--- src/rtl/divisor_sequencial_pkg.sv ---
// Shared constants and FSM encoding for the sequential restoring divider.
// The remainder output is built only when DIV_RESTO_EN is defined.
package divisor_sequencial_pkg;

  localparam int LARGURA_PADRAO = 8;
  localparam int ITERACOES = 8;

  typedef enum logic [1:0] {
    OCIOSO  = 2'd0,
    CALCULA = 2'd1,
    FIM     = 2'd2
  } estado_t;

  localparam logic [LARGURA_PADRAO-1:0] QUOC_DIV0 = 8'hFF;

endpackage

--- src/rtl/divisor_sequencial_if.sv ---
// Operand/result bundle of the sequential divider; resto exists only with DIV_RESTO_EN.
interface divisor_sequencial_if
  import divisor_sequencial_pkg::*;
#(
  parameter int LARGURA = LARGURA_PADRAO
) ();

  logic               iniciar;
  logic [LARGURA-1:0] A;
  logic [LARGURA-1:0] B;
  logic [LARGURA-1:0] quociente;
`ifdef DIV_RESTO_EN
  logic [LARGURA-1:0] resto;
`endif
  logic               ocupado;
  logic               pronto;
  logic               erro_div0;

  modport master (
    output iniciar, A, B,
    input  quociente, ocupado, pronto, erro_div0
`ifdef DIV_RESTO_EN
    , input resto
`endif
  );

  modport slave (
    input  iniciar, A, B,
    output quociente, ocupado, pronto, erro_div0
`ifdef DIV_RESTO_EN
    , output resto
`endif
  );

endinterface

--- src/rtl/divisor_sequencial_subtrator9.sv ---
// Combinational (LARGURA+1)-bit subtractor with borrow out for one restoring step.
module subtrator9 #(
  parameter int LARGURA = 8
) (
  input  logic [LARGURA:0] minuendo,
  input  logic [LARGURA:0] subtraendo,
  output logic [LARGURA:0] diferenca,
  output logic             emprestimo
);

  assign {emprestimo, diferenca} = {1'b0, minuendo} - {1'b0, subtraendo};

endmodule

--- src/rtl/divisor_sequencial.sv ---
// Sequential restoring divider: OCIOSO -> CALCULA (8 steps + result transfer) -> FIM.
// Optional remainder port guarded by macro DIV_RESTO_EN.
module divisor_sequencial
  import divisor_sequencial_pkg::*;
#(
  parameter int LARGURA = LARGURA_PADRAO
) (
  input logic                 clk,
  input logic                 rst,
  divisor_sequencial_if.slave bus
);

  localparam int CNT_W = $clog2(ITERACOES + 1);

  estado_t            estado, prox_estado;
  logic [LARGURA-1:0] dividendo_sh;
  logic [LARGURA-1:0] divisor_r;
  logic [LARGURA-1:0] resto_parc;
  logic [LARGURA-1:0] quoc_r;
`ifdef DIV_RESTO_EN
  logic [LARGURA-1:0] resto_r;
`endif
  logic [CNT_W-1:0]   cnt;
  logic               ocupado_r, pronto_r, erro_r;
  logic               aceitar, passo, concluir, div0;

  logic [LARGURA:0]   parcial;
  logic [LARGURA:0]   diferenca;
  logic               emprestimo;
  logic               unused_bits;

  assign div0    = (bus.B == '0);
  assign parcial = {resto_parc, dividendo_sh[LARGURA-1]};

  subtrator9 #(.LARGURA(LARGURA)) u_sub (
    .minuendo   (parcial),
    .subtraendo ({1'b0, divisor_r}),
    .diferenca  (diferenca),
    .emprestimo (emprestimo)
  );

  // The partial remainder stays below the divisor, so the top bits never carry information.
  assign unused_bits = ^{diferenca[LARGURA], parcial[LARGURA]};

  always_ff @(posedge clk) begin
    if (rst) estado <= OCIOSO;
    else     estado <= prox_estado;
  end

  always_comb begin
    prox_estado = estado;
    aceitar     = 1'b0;
    passo       = 1'b0;
    concluir    = 1'b0;
    case (estado)
      OCIOSO: begin
        if (bus.iniciar) begin
          aceitar     = 1'b1;
          prox_estado = div0 ? FIM : CALCULA;
        end
      end
      CALCULA: begin
        if (cnt == CNT_W'(ITERACOES)) begin
          concluir    = 1'b1;
          prox_estado = FIM;
        end else begin
          passo = 1'b1;
        end
      end
      FIM:     prox_estado = OCIOSO;
      default: prox_estado = OCIOSO;
    endcase
  end

  always_ff @(posedge clk) begin
    if (rst) begin
      dividendo_sh <= '0;
      divisor_r    <= '0;
      resto_parc   <= '0;
      quoc_r       <= '0;
`ifdef DIV_RESTO_EN
      resto_r      <= '0;
`endif
      cnt          <= '0;
      ocupado_r    <= 1'b0;
      pronto_r     <= 1'b0;
      erro_r       <= 1'b0;
    end else begin
      pronto_r <= (aceitar && div0) || concluir;
      if (aceitar) begin
        dividendo_sh <= bus.A;
        divisor_r    <= bus.B;
        resto_parc   <= '0;
        cnt          <= '0;
        ocupado_r    <= ~div0;
        if (div0) begin
          quoc_r <= QUOC_DIV0;
`ifdef DIV_RESTO_EN
          resto_r <= bus.A;
`endif
          erro_r <= 1'b1;
        end
      end
      // Dividend bits leave at the MSB while quotient bits enter at the LSB.
      if (passo) begin
        dividendo_sh <= {dividendo_sh[LARGURA-2:0], ~emprestimo};
        resto_parc   <= emprestimo ? parcial[LARGURA-1:0] : diferenca[LARGURA-1:0];
        cnt          <= cnt + 1'b1;
      end
      if (concluir) begin
        quoc_r    <= dividendo_sh;
`ifdef DIV_RESTO_EN
        resto_r   <= resto_parc;
`endif
        erro_r    <= 1'b0;
        ocupado_r <= 1'b0;
      end
    end
  end

  assign bus.quociente = quoc_r;
`ifdef DIV_RESTO_EN
  assign bus.resto     = resto_r;
`endif
  assign bus.ocupado   = ocupado_r;
  assign bus.pronto    = pronto_r;
  assign bus.erro_div0 = erro_r;

endmodule

--- src/flat_wrapper.sv ---
// flat-port wrapper written by rule: the top's interface ports become plain ports
module divisor_sequencial_flat import divisor_sequencial_pkg::*;
#(
  parameter int LARGURA = LARGURA_PADRAO
)
  (clk, rst, bus_iniciar, bus_A, bus_B, bus_quociente, bus_ocupado, bus_pronto, bus_erro_div0);
  divisor_sequencial_if #(.LARGURA(LARGURA)) bus_i ();
  input logic clk;
  input logic rst;
  input wire logic [$bits(bus_i.iniciar)-1:0] bus_iniciar;
  input wire logic [$bits(bus_i.A)-1:0] bus_A;
  input wire logic [$bits(bus_i.B)-1:0] bus_B;
  output wire logic [$bits(bus_i.quociente)-1:0] bus_quociente;
  output wire logic [$bits(bus_i.ocupado)-1:0] bus_ocupado;
  output wire logic [$bits(bus_i.pronto)-1:0] bus_pronto;
  output wire logic [$bits(bus_i.erro_div0)-1:0] bus_erro_div0;
  assign bus_i.iniciar = bus_iniciar;
  assign bus_i.A = bus_A;
  assign bus_i.B = bus_B;
  assign bus_quociente = bus_i.quociente;
  assign bus_ocupado = bus_i.ocupado;
  assign bus_pronto = bus_i.pronto;
  assign bus_erro_div0 = bus_i.erro_div0;
  divisor_sequencial #(.LARGURA(LARGURA)) u_core (.clk(clk), .rst(rst), .bus(bus_i));
endmodule
--- config.mk ---
export PLATFORM = asap7
export DESIGN_NAME = divisor_sequencial_flat
export DESIGN_NICKNAME = d
export VERILOG_FILES = /design/src/rtl/divisor_sequencial_pkg.sv /design/src/rtl/divisor_sequencial_if.sv /design/src/rtl/divisor_sequencial_subtrator9.sv /design/src/rtl/divisor_sequencial.sv /design/src/flat_wrapper.sv
export SDC_FILE = /design/constraint.sdc
export NUM_CORES = 1
export LEC_CHECK = 0
export ABC_CLOCK_PERIOD_IN_PS = 420
export BUFFER_PORTS_ARGS = -buffer_cell BUFx2_ASAP7_75t_R
export CAP_MARGIN = 5
export CORE_MARGIN = 1
export CORE_UTILIZATION = 28
export CORNER = BC
export DETAILED_ROUTE_END_ITERATION = 6
export HOLD_SLACK_MARGIN = 15.0
export PLACE_DENSITY = 0.51
export SLEW_MARGIN = 5
export SYNTH_ARGS = -nofsm -noshare
export SYNTH_HDL_FRONTEND = slang
export SYNTH_HIERARCHICAL = 1
export SYNTH_MINIMUM_KEEP_SIZE = 0
export SYNTH_SLANG_ARGS = --single-unit
--- constraint.sdc ---
# times in ps, capacitances in fF
create_clock -name clk -period 420 [get_ports clk]
set_clock_uncertainty 20 [all_clocks]
set_input_delay 21 -clock clk [delete_from_list [all_inputs] [get_ports clk]]
set_output_delay 21 -clock clk [all_outputs]
set_load 1 [all_outputs]
=== Word-level counts from Yosys, hierarchy flattened ===
Cells that the tools add are included.

* Flip-flop bits (word level): 41
* Input bits: 19

* Add/subtract/negate cells: 2
* Equality and inequality tests: 4
* Multiplexer cells: 20
* Bitwise operators: 2
* Reductions and logical operators: 11

{| class="wikitable"
|+ Operators by type and width
! operator !! count
|-
| two-way mux 8 bit || 8
|-
| subtractor 9 x 8 -> 10 bit || 1
|-
| zero test 8 bit || 1
|-
| two-way mux 4 bit || 2
|-
| two-way mux 1 bit || 6
|-
| two-way mux 2 bit || 3
|-
| AND reduction 2 bit || 3
|-
| nonzero test 2 bit || 3
|-
| adder 4 x 1 -> 4 bit (second input constant) || 1
|-
| equality test 4 bit (second input constant) || 1
|-
| case mux 2 bit (2 select lines) || 1
|-
| equality test 2 x 1 -> 1 bit (second input constant) || 1
|-
| zero test 2 bit || 1
|-
| inequality test 2 x 1 -> 1 bit (second input constant) || 1
|-
| inequality test 2 bit (second input constant) || 1
|-
| NOT 1 bit || 2
|-
| OR reduction 2 bit || 1
|-
| logical AND 1 bit || 1
|-
| logical OR 1 bit || 1
|}

=== Logic depth before layout (Yosys ltp) ===
Gate-level depths: netlist (run 1).

* Depth in word-level cells: 5
* Depth in mapped cells: 11

=== By module ===
The synthesis (run 1) kept the hierarchy.

{| class="wikitable"
|+ By module, submodules not included
! module !! times used !! cells an instance !! area each (µm²) !! sequential area each (µm²)
|-
| divisor_sequencial || 1 || 218 || 28.460 || 11.956
|-
| subtrator9 || 1 || 69 || 7.684 || 0.000
|}

=== Least setup slack after synthesis (run 1) ===
Ideal clock, no wire load.

* Path kind: reg-to-reg
* From: register u_core.divisor_r[1]
* To: register u_core.resto_parc[6]
* Arrival: 225.6 ps
* Data required time: 384.9 ps
* Slack: 159.3 ps
* Stages on the path, launching flop included: 12
* Clock period less this slack: 260.7 ps
* Cell sequence: DFFHQNx1 INVx1 INVx1 AO211x2 AO221x1 AND3x1 AOI21x1 BUFx2 INVx1 AND2x2 OA211x2 OA21x2

* Longest elaborated chain between the ends: 3

{| class="wikitable"
|+ RTL lines
! what !! line !! text
|-
| from (decl) || divisor_sequencial.sv:17 || <nowiki>logic [LARGURA-1:0] divisor_r;</nowiki>
|-
| from (signal assigned) || divisor_sequencial.sv:92 || <nowiki>divisor_r <= bus.B;</nowiki>
|-
| subtractor 9 x 8 -> 10 bit || divisor_sequencial_subtrator9.sv:11 || <nowiki>assign {emprestimo, diferenca} = {1'b0, minuendo} - {1'b0, subtraendo};</nowiki>
|-
| net u_core.emprestimo || divisor_sequencial.sv:29 || <nowiki>logic emprestimo;</nowiki>
|-
| two-way mux 8 bit || divisor_sequencial.sv:107 || <nowiki>resto_parc <= emprestimo ? parcial[LARGURA-1:0] : diferenca[LARGURA-1:0];</nowiki>
|-
| two-way mux 8 bit || divisor_sequencial.sv:105 || <nowiki>if (passo) begin</nowiki>
|-
| to (signal assigned) || divisor_sequencial.sv:107 ||
|-
| to (decl) || divisor_sequencial.sv:18 || <nowiki>logic [LARGURA-1:0] resto_parc;</nowiki>
|}

The timed path passes the listed nets, and every way through them passes these cells.
A chain may end at the register's enable or synchronous reset.

=== Final worst setup path (run 1) ===
* From: register u_core.resto_parc[1]
* To: register u_core.resto_parc[6]

* Longest elaborated chain between the ends: 3

{| class="wikitable"
|+ RTL lines
! what !! line
|-
| subtractor 9 x 8 -> 10 bit || divisor_sequencial_subtrator9.sv:11
|-
| net u_core.emprestimo || divisor_sequencial.sv:29
|-
| two-way mux 8 bit || divisor_sequencial.sv:107
|-
| two-way mux 8 bit || divisor_sequencial.sv:105
|}

The timed path passes the listed nets, and every way through them passes these cells.

==> impl_metrics.csv, run 1 <==
group,metric,value,unit
status,status,"complete, no violations",
timing,setup_tns,0,ps
timing,relSlewSlack,54.0,%
min_path,min_from,"bus_B[5]",
floorplan,initial_core_util,29.0,%
final_layout,final_cells,422,
min_path,hold_class,"input port to flop",
pwr,internal-power,242,uW
final_layout,postLayoutCellArea,42.2,um^2
cts,cts_tree,"done",
placement,gp_congestion,0.507,
critical_path,worst_path_most_repeated_cell,"INVx1",
route,drc_errors,0,
global_routing,grt_max_degree,30,
timing,final_max_slew_viol_count,0,
critical_path,rrSetupSlack,151,ps
pwr,irDropWorstVdd,3550,uV
placement,place_area,38.1,um^2
floorplan,rows,40,
cts,clock-sinks,41,
logic_synthesis,avgSynthCellArea,0.128,um^2
floorplan,core_area,120,um^2
route,wl,704,um
global_routing,grt_pass1_vias,2474,
cts,ctsRootBufferMaster,"BUFx4",
critical_path,cp_slowest_stage_delay,37,ps
route,route.detailed.wl_per_inst,1.67,um
cts,clock_latency,43,ps
cts,cts_buffers,5,
min_path,hold_path_depth,5,
global_routing,overflow,0,
pwr,p_clk_share,26.1,%
critical_path,critPathCaptureType,"flop",
run,cap_violations,0,
timing,fmax,3720,MHz
placement,dp_hpwl,485,um
route,drtAntennaViolNets,0,
route,first_pass_iters,3,
cts,cts.clk_slew.worst_paths,20,ps
critical_path,reg2reg_to,"u_core/resto_parc[6]$_SDFFE_PP0P_",
min_path,min_to,"u_core/divisor_r[5]$_SDFFE_PP0P_",
timing,tightest_slew,147,ps
cts,cts_setup_buffers,0,
timing,setup_violations,0,
critical_path,required,436,ps
critical_path,crit_chain,"INVx1 -> INVx1 -> AOI22x1 -> AO221x1 -> AND3x1 -> AOI21x1 -> INVx1 -> AND2x2 -> OA211x2 -> OA21x2",
timing,rsz0062_at_grt,"no",
timing,post-route-min-period,269,ps
pwr,seq_power_share,46.3,%
critical_path,reg2reg_from,"u_core/resto_parc[1]$_SDFFE_PP0P_",
timing,post-route-period-util,64.0,%
pwr,p_comb_share,27.5,%
logic_synthesis,synth_cells,272,
critical_path,critical_path_class,"flop to flop",
floorplan,dieArea,173,um^2
timing,hold_viol_final,0,
critical_path,crit_fanout,9,
logic_synthesis,synth.cell_area,34.7,um^2
floorplan,ioPinCount,30,
final_layout,drive_above_1_share,56.7,%
final_layout,nets,361,
floorplan,fp.dieW,13.1,um
logic_synthesis,yosys_warnings,34,
final_layout,area_delta_synth_final,21.5,%
global_routing,grt.total_usage,5.13,%
pwr,p_leak,0.0268,uW
route,drt-vias-per-instance,6.20,
floorplan,die_y,13.1,um
pwr,pwr_density_cell,8180,nW/um^2
critical_path,r2r_cells,10,
pwr,p_sw,103,uW
critical_path,critical-path-slowest-cell,"DFFHQNx1",
global_routing,grt_pass1_wl,1.16,mm
final_layout,n_antenna_cell,0,
route,via_count,2616,
placement,port_buffers,29,
pwr,swShare,29.8,%
cts,cts_buffer_depth,2,
cts,h-tree-depth,2,
placement,dp_cells,368,
critical_path,startpoint_type,"flop",
route,drt-initial-drc-count,59,
critical_path,cp.arrival,285,ps
sequential cells by signal, summed over array words and instances (netlist names):
| name | cells |
|---|---|
| u_core/bus.ocupado | 1 |
| u_core/estado | 2 |
| u_core/bus.quociente | 8 |
| u_core/divisor_r | 8 |
| u_core/resto_parc | 8 |
| u_core/cnt | 4 |
| u_core/bus.pronto | 1 |
| u_core/dividendo_sh | 8 |
| u_core/bus.erro_div0 | 1 |
worst max-delay path: cells and delay by family, from the launching register on:
family | cells | cell delay [ps]
buffers and inverters | 3 | 67
AND/OR/NAND/NOR | 2 | 44
AO/OA/AOI/OAI | 5 | 93
flip-flops | 1 | 37
cell usage in the layout (no fill, tap or decap), drive strengths merged:
cell    instances
BUF            80
INV            57
DFFHQN         41
OA211          33
AND2           23
OA21           16
OR2             9
XNOR2           9
NOR2            8
AOI221          8
AND3            6
AO221           6
NAND2           5
XOR2            5
AO32            4
AO22            4
MAJ             4
AOI21           3
AO21            3
OR4             3
OR3             2
TIELO           2
AOI22           2
AND4            2
NAND3           1
OR5             1
AOI211          1
OAI21           1
AO211           1
AO31            1
FA              1
area by class of cell:
class	instances	area, um^2
fillers	615	77.4
well taps	80	2.33
repair buffers	75	5.47
clock inverters	3	0.262
tie cells	2	0.0875
flip-flops and latches	41	12.0
clock buffers	5	0.510
inverters	54	2.43
multi-input cells	162	19.1
power groups by stage:
stage	clock network [uW]	registers, uW	logic (uW)
after floorplan	0	165	76.3
after CTS	92.3	160	95.5
final	90.2	160	95.1
after global routing	96.2	160	100
after detailed placement	0	166	85.8
after global placement	0	166	85.8
stage by stage:
step | hold slack, ps | setup slack [ps] | util [%] | power [uW]
floorplan | -2.32 | 159 | - | 242
global placement | 19.2 | 153 | 31.8 | 252
detailed placement | 19.4 | 148 | 31.8 | 252
CTS | 15.8 | 151 | 35.3 | 348
global route | 16.1 | 141 | 35.3 | 357
finish | 17.1 | 151 | 35.3 | 345
layer usage:
layer | up-vias | routed length, um | track usage (%)
M3 | 111 | 316 | 9.45
M5 | 0 | 20 | 1.63
M2 | 1412 | 326 | 12.4
M1 | 1067 | - | -
M6 | 0 | 0 | 0
M7 | - | 0 | 0
M4 | 26 | 40 | 1.54
timing repair:
item	in CTS	in global routing
hold endpoints to repair	28	0
gates resized for setup	0	0
hold buffers	46	0
how the worst max path moves through the flow:
stage,to,startpoint,slack [ps],cells after the start
after floorplan,u_core/resto_parc[6]$_SDFFE_PP0P_,u_core/divisor_r[1]$_SDFFE_PP0P_,159,11
after global placement,u_core/resto_parc[6]$_SDFFE_PP0P_,u_core/divisor_r[1]$_SDFFE_PP0P_,153,10
after detailed placement,u_core/resto_parc[6]$_SDFFE_PP0P_,u_core/divisor_r[1]$_SDFFE_PP0P_,148,10
after CTS,u_core/resto_parc[6]$_SDFFE_PP0P_,u_core/resto_parc[1]$_SDFFE_PP0P_,151,10
after global routing,u_core/dividendo_sh[0]$_SDFFE_PP0P_,u_core/resto_parc[1]$_SDFFE_PP0P_,141,10
final,u_core/resto_parc[6]$_SDFFE_PP0P_,u_core/resto_parc[1]$_SDFFE_PP0P_,151,10
No activity file was read; power rests on OpenSTA's default activity.
==> run 2, diff against run 1 <==
Settings changed: ABC_CLOCK_PERIOD_IN_PS 420 to 230, PLACE_DENSITY 0.51 to 0.53.
Clock period 420 ps to 230 ps, I/O delays scaled along.
==> impl_metrics.csv, run 2 (synthesis results as in run 1) <==
group,metric,value,unit
floorplan,dieArea,173,um^2
final_layout,n_antenna_cell,0,
pwr,p_clk_share,33.7,%
pwr,irDropWorstVdd,7270,uV
floorplan,ioPinCount,30,
final_layout,area_delta_synth_final,39.3,%
critical_path,startpoint_type,"flop",
timing,relSlewSlack,71.0,%
placement,port_buffers,29,
final_layout,nets,418,
placement,place_area,41.5,um^2
final_layout,drive_above_1_share,66.4,%
pwr,seq_power_share,37.3,%
route,route.detailed.wl_per_inst,1.57,um
floorplan,core_area,120,um^2
pwr,p_sw,196,uW
min_path,hold_class,"input port to flop",
critical_path,required,252,ps
placement,dp_cells,399,
timing,rsz0062_at_grt,"yes",
critical_path,crit_fanout,4,
cts,cts_buffers,5,
status,status,"finished, violations left",
cts,ctsRootBufferMaster,"BUFx4",
route,drtAntennaViolNets,0,
floorplan,initial_core_util,29.0,%
final_layout,postLayoutCellArea,48.4,um^2
timing,post-route-period-util,101,%
global_routing,grt_max_degree,22,
global_routing,overflow,0,
floorplan,fp.dieW,13.1,um
timing,fmax,4300,MHz
timing,final_max_slew_viol_count,0,
global_routing,grt_pass1_vias,2703,
timing,post-route-min-period,233,ps
critical_path,critPathCaptureType,"flop",
cts,cts_tree,"done",
final_layout,final_common_cell,"BUFx2",
placement,gp_congestion,0.505,
cts,cts_buffer_depth,2,
critical_path,cp.arrival,255,ps
critical_path,critical_path_class,"flop to flop",
route,drt-initial-drc-count,55,
status,violations,"negative setup slack",
placement,dp_hpwl,540,um
run,cap_violations,0,
timing,setup_violations,1,
pwr,p_leak,0.0334,uW
final_layout,final_cells,479,
route,wl,751,um
route,via_count,2855,
global_routing,grt_pass1_wl,1.26,mm
timing,tightest_slew,92.8,ps
final_layout,final_cell_mix,"BUFx2, DFFHQNx1, INVx1, BUFx3, OA211x2",
cts,clock-sinks,41,
cts,cts.clk_slew.worst_paths,19,ps
pwr,pwr_density_cell,16200,nW/um^2
timing,hold_viol_final,0,
pwr,swShare,25.1,%
pwr,p_comb_share,29.0,%
global_routing,grt.total_usage,5.46,%
final_layout,fill_cells,589,
cts,h-tree-depth,2,
cts,clock_latency,43,ps
route,drt-vias-per-instance,5.96,
pwr,internal-power,586,uW
floorplan,rows,40,
timing,setup_ws,-2.82,ps
route,drc_errors,0,
route,first_pass_iters,4,
floorplan,die_y,13.1,um
==> run 2: cell types whose count changed in the layout (fill, tap and decap cells not counted), sizes merged <==
| cell | previous run | this run |
|---|---|---|
| INV | 57 | 55 |
| BUF | 80 | 139 |
==> run 2: layer usage <==
layer	part of all wire (%)	GRT usage, %	wire, um	vias to the layer above
M1	-	-	-	1181
M2	46	13.4	344	1523
M3	46	10.4	344	125
M4	5.9	1.40	44	26
M5	2.4	1.37	18	0
M6	0	0	0	0
M7	0	0	0	-
==> run 2: stage by stage <==
stage	setup WS, ps	total power, uW	hold WS, ps	util [%]	setup TNS, ps
floorplan	-5.94	454	-11.8	-	-37.7
global placement	-12.6	494	19.0	34.7	-53.6
global route	-6.79	804	17.5	40.5	-43.7
finish	-2.82	783	15.2	40.5	-2.82
detailed placement	-12.4	494	19.3	34.7	-55.5
CTS	-5.93	783	15.5	40.2	-6.20
==> run 2: critical path, cell delays in order, from the launching register on <==
cell and delay (ps):
DFFHQNx1 39, INVx2 11, BUFx3 15, FAx1 17
AO21x1 21, AO221x1 22, NAND2x1 9, XNOR2x2 26
AND2x4 13, OA211x2 21, OA21x2 17
==> run 2: final timing paths <==
kind / start / cells after the start / end / slack [ps]
min: rst / 4 / u_core/dividendo_sh[0]$_SDFFE_PP0P_ / 15
max: u_core/divisor_r[1]$_SDFFE_PP0P_ / 10 / u_core/resto_parc[6]$_SDFFE_PP0P_ / -3
max reg2reg: u_core/divisor_r[1]$_SDFFE_PP0P_ / 10 / u_core/resto_parc[6]$_SDFFE_PP0P_ / -3
min reg2reg: u_core/bus.quociente[4]$_SDFFE_PP0P_ / 1 / u_core/bus.quociente[4]$_SDFFE_PP0P_ / 19
==> run 2: area by class of cell <==
type | instances | area, um^2 | share of cell area [%]
repair inverters | 1 | 0.0875 | 0.181
inverters | 54 | 2.68 | 5.55
clock buffers | 8 | 1.41 | 2.92
multi-input cells | 162 | 19.7 | 40.6
well taps | 80 | 2.33 | 4.82
flip-flops and latches | 41 | 12.0 | 24.7
repair buffers | 131 | 10.2 | 21.0
tie cells | 2 | 0.0875 | 0.181
==> run 2: power by group through the flow <==
stage	combinational [uW]	sequential, uW	clock (uW)
3_5_place_dp	192	302	0
4_1_cts	225	292	266
3_3_place_gp	192	302	0
6_report	227	292	264
5_1_grt	237	293	274
2_1_floorplan	152	302	0
==> run 2: what timing repair did <==
action / CTS / global route
endpoints found under the hold margin: 36 / 0
setup buffers: 4 / 3
endpoints found under the setup margin: 8 / 8
hold buffers: 63 / 0
gates resized for setup: 5 / 2
gates cloned: 2 / 0
pin swaps: 3 / 2
==> run 3, diff against run 2 <==
Settings changed: RECOVER_POWER set to 50.
==> impl_metrics.csv, run 3 (synthesis results as in run 1) <==
group,metric,value,unit
status,status,"finished, violations left",
status,violations,"negative setup slack",
floorplan,rows,40,
timing,final_max_slew_viol_count,0,
pwr,p_sw,196,uW
route,first_pass_iters,4,
pwr,p_leak,0.0333,uW
placement,gp_congestion,0.505,
critical_path,crit_chain,"INVx2 -> BUFx3 -> FAx1 -> AO21x1 -> AO221x1 -> NAND2x1 -> XNOR2x2 -> AND2x4 -> OA211x2 -> OA21x2",
cts,cts_buffers,5,
critical_path,reg2reg_to,"u_core/resto_parc[6]$_SDFFE_PP0P_",
pwr,irDropWorstVdd,7270,uV
timing,post-route-period-util,101,%
critical_path,r2r_cells,10,
pwr,p_comb_share,28.9,%
critical_path,cp.arrival,255,ps
route,drt-vias-per-instance,5.96,
cts,cts_buffer_depth,2,
global_routing,grt_pass1_wl,1.26,mm
final_layout,n_antenna_cell,0,
critical_path,startpoint_type,"flop",
final_layout,final_cell_mix,"BUFx2, DFFHQNx1, INVx1, BUFx3, OA211x2",
critical_path,crit_fanout,4,
timing,fmax,4290,MHz
final_layout,nets,418,
route,route.detailed.wl_per_inst,1.57,um
cts,cts_tree,"done",
pwr,swShare,25.1,%
route,drtAntennaViolNets,0,
floorplan,ioPinCount,30,
pwr,internal-power,586,uW
pwr,report.power.total,782,uW
run,cap_violations,0,
min_path,min_to,"u_core/dividendo_sh[0]$_SDFFE_PP0P_",
min_path,hold_path_depth,4,
cts,clock_latency,43,ps
pwr,p_clk_share,33.7,%
final_layout,area_delta_synth_final,39.2,%
route,drc_errors,0,
final_layout,drive_above_1_share,66.4,%
critical_path,rrSetupSlack,-3,ps
timing,hold_viol_final,0,
critical_path,required,252,ps
route,via_count,2853,
final_layout,final_common_cell,"BUFx2",
pwr,pwr_density_cell,16200,nW/um^2
global_routing,overflow,0,
pwr,seq_power_share,37.4,%
timing,setup_ws,-2.89,ps
global_routing,grt_pass1_vias,2703,
cts,ctsRootBufferMaster,"BUFx4",
floorplan,initial_core_util,29.0,%
timing,post-route-min-period,233,ps
route,wl,751,um
floorplan,core_area,120,um^2
timing,rsz0062_at_grt,"yes",
floorplan,die_y,13.1,um
cts,clock-sinks,41,
timing,setup_violations,1,
critical_path,cp_slowest_stage_delay,39,ps
critical_path,critPathCaptureType,"flop",
placement,port_buffers,29,
critical_path,critical-path-slowest-cell,"DFFHQNx1",
critical_path,critical_path_class,"flop to flop",
timing,tightest_slew,92.9,ps
placement,dp_hpwl,540,um
cts,h-tree-depth,2,
final_layout,postLayoutCellArea,48.3,um^2
timing,relSlewSlack,71.0,%
final_layout,fill_cells,592,
floorplan,dieArea,173,um^2
global_routing,grt_max_degree,22,
floorplan,fp.dieW,13.1,um
route,drt-initial-drc-count,59,
min_path,min_from,"rst",
critical_path,reg2reg_from,"u_core/divisor_r[1]$_SDFFE_PP0P_",
global_routing,grt.total_usage,5.46,%
final_layout,final_core_util,40.4,%
placement,place_area,41.5,um^2
min_path,hold_class,"input port to flop",
cts,cts.clk_slew.worst_paths,19,ps
==> run 3: cell types whose count changed in the layout (fill, tap and decap cells not counted) <==
cell | previous run | this run
BUFx2 | 93 | 96
BUFx3 | 37 | 34
==> run 3: worst max-delay path by stage <==
stage | from | to | slack, ps | cells after the start
global route | u_core/dividendo_sh[7]$_SDFFE_PP0P_ | u_core/resto_parc[6]$_SDFFE_PP0P_ | -7 | 10
finish | u_core/divisor_r[1]$_SDFFE_PP0P_ | u_core/resto_parc[6]$_SDFFE_PP0P_ | -3 | 10
floorplan | u_core/divisor_r[0]$_SDFFE_PP0P_ | u_core/resto_parc[6]$_SDFFE_PP0P_ | -6 | 11
detailed placement | u_core/dividendo_sh[7]$_SDFFE_PP0P_ | u_core/resto_parc[6]$_SDFFE_PP0P_ | -12 | 10
CTS | u_core/dividendo_sh[7]$_SDFFE_PP0P_ | u_core/resto_parc[6]$_SDFFE_PP0P_ | -6 | 10
global placement | u_core/dividendo_sh[7]$_SDFFE_PP0P_ | u_core/resto_parc[6]$_SDFFE_PP0P_ | -13 | 10
==> run 3: metrics by stage <==
step / worst slack (ps) / hold slack, ps / TNS [ps] / cells
after floorplan: -5.94 / -11.8 / -37.7 / 273
after global placement: -12.6 / 19.0 / -53.6 / 399
after detailed placement: -12.4 / 19.3 / -55.5 / 399
after CTS: -5.93 / 15.5 / -6.20 / 476
after global routing: -6.79 / 17.2 / -43.7 / 479
final: -2.89 / 15.3 / -2.89 / 479
==> run 3: timing repair <==
| item | 4_1_cts | 5_1_grt |
|---|---|---|
| hold endpoints to repair | 36 | 0 |
| gates resized for setup | 5 | 2 |
| hold buffers | 63 | 0 |
| pin swaps | 3 | 2 |
| setup endpoints to repair | 8 | 8 |
| cloned | 2 | 0 |
| setup buffers | 4 | 3 |
==> run 3: power groups by stage <==
stage | combinational (uW) | sequential (uW) | clock [uW]
5_1_grt | 236 | 293 | 274
3_5_place_dp | 192 | 302 | 0
4_1_cts | 225 | 292 | 266
3_3_place_gp | 192 | 302 | 0
6_report | 226 | 292 | 263
2_1_floorplan | 152 | 302 | 0
==> run 3: cell type report <==
cell class / instances / area (um^2) / share of cell area (%)
clock buffers: 8 / 1.41 / 2.93
inverters: 54 / 2.68 / 5.55
multi-input cells: 162 / 19.7 / 40.7
flip-flops and latches: 41 / 12.0 / 24.7
well taps: 80 / 2.33 / 4.83
tie cells: 2 / 0.0875 / 0.181
repair buffers: 131 / 10.1 / 20.9
repair inverters: 1 / 0.0875 / 0.181
==> run 3: routing by layer <==
| layer | up-vias | global-route usage (%) | wire length (um) |
|---|---|---|---|
| M2 | 1515 | 13.4 | 344 |
| M3 | 131 | 10.4 | 345 |
| M4 | 26 | 1.40 | 44 |
| M7 | - | 0 | 0 |
| M1 | 1181 | - | - |
| M6 | 0 | 0 | 0 |
| M5 | 0 | 1.37 | 18 |
==> run 3: critical path, delay by kind of cell (launching register included) <==
family / cells / cell delay [ps]
XOR/XNOR: 1 / 26
AO/OA/AOI/OAI: 4 / 81
buffers and inverters: 2 / 27
adder cells (fa/ha/maj): 1 / 17
AND/OR/NAND/NOR: 2 / 22
flip-flops: 1 / 39
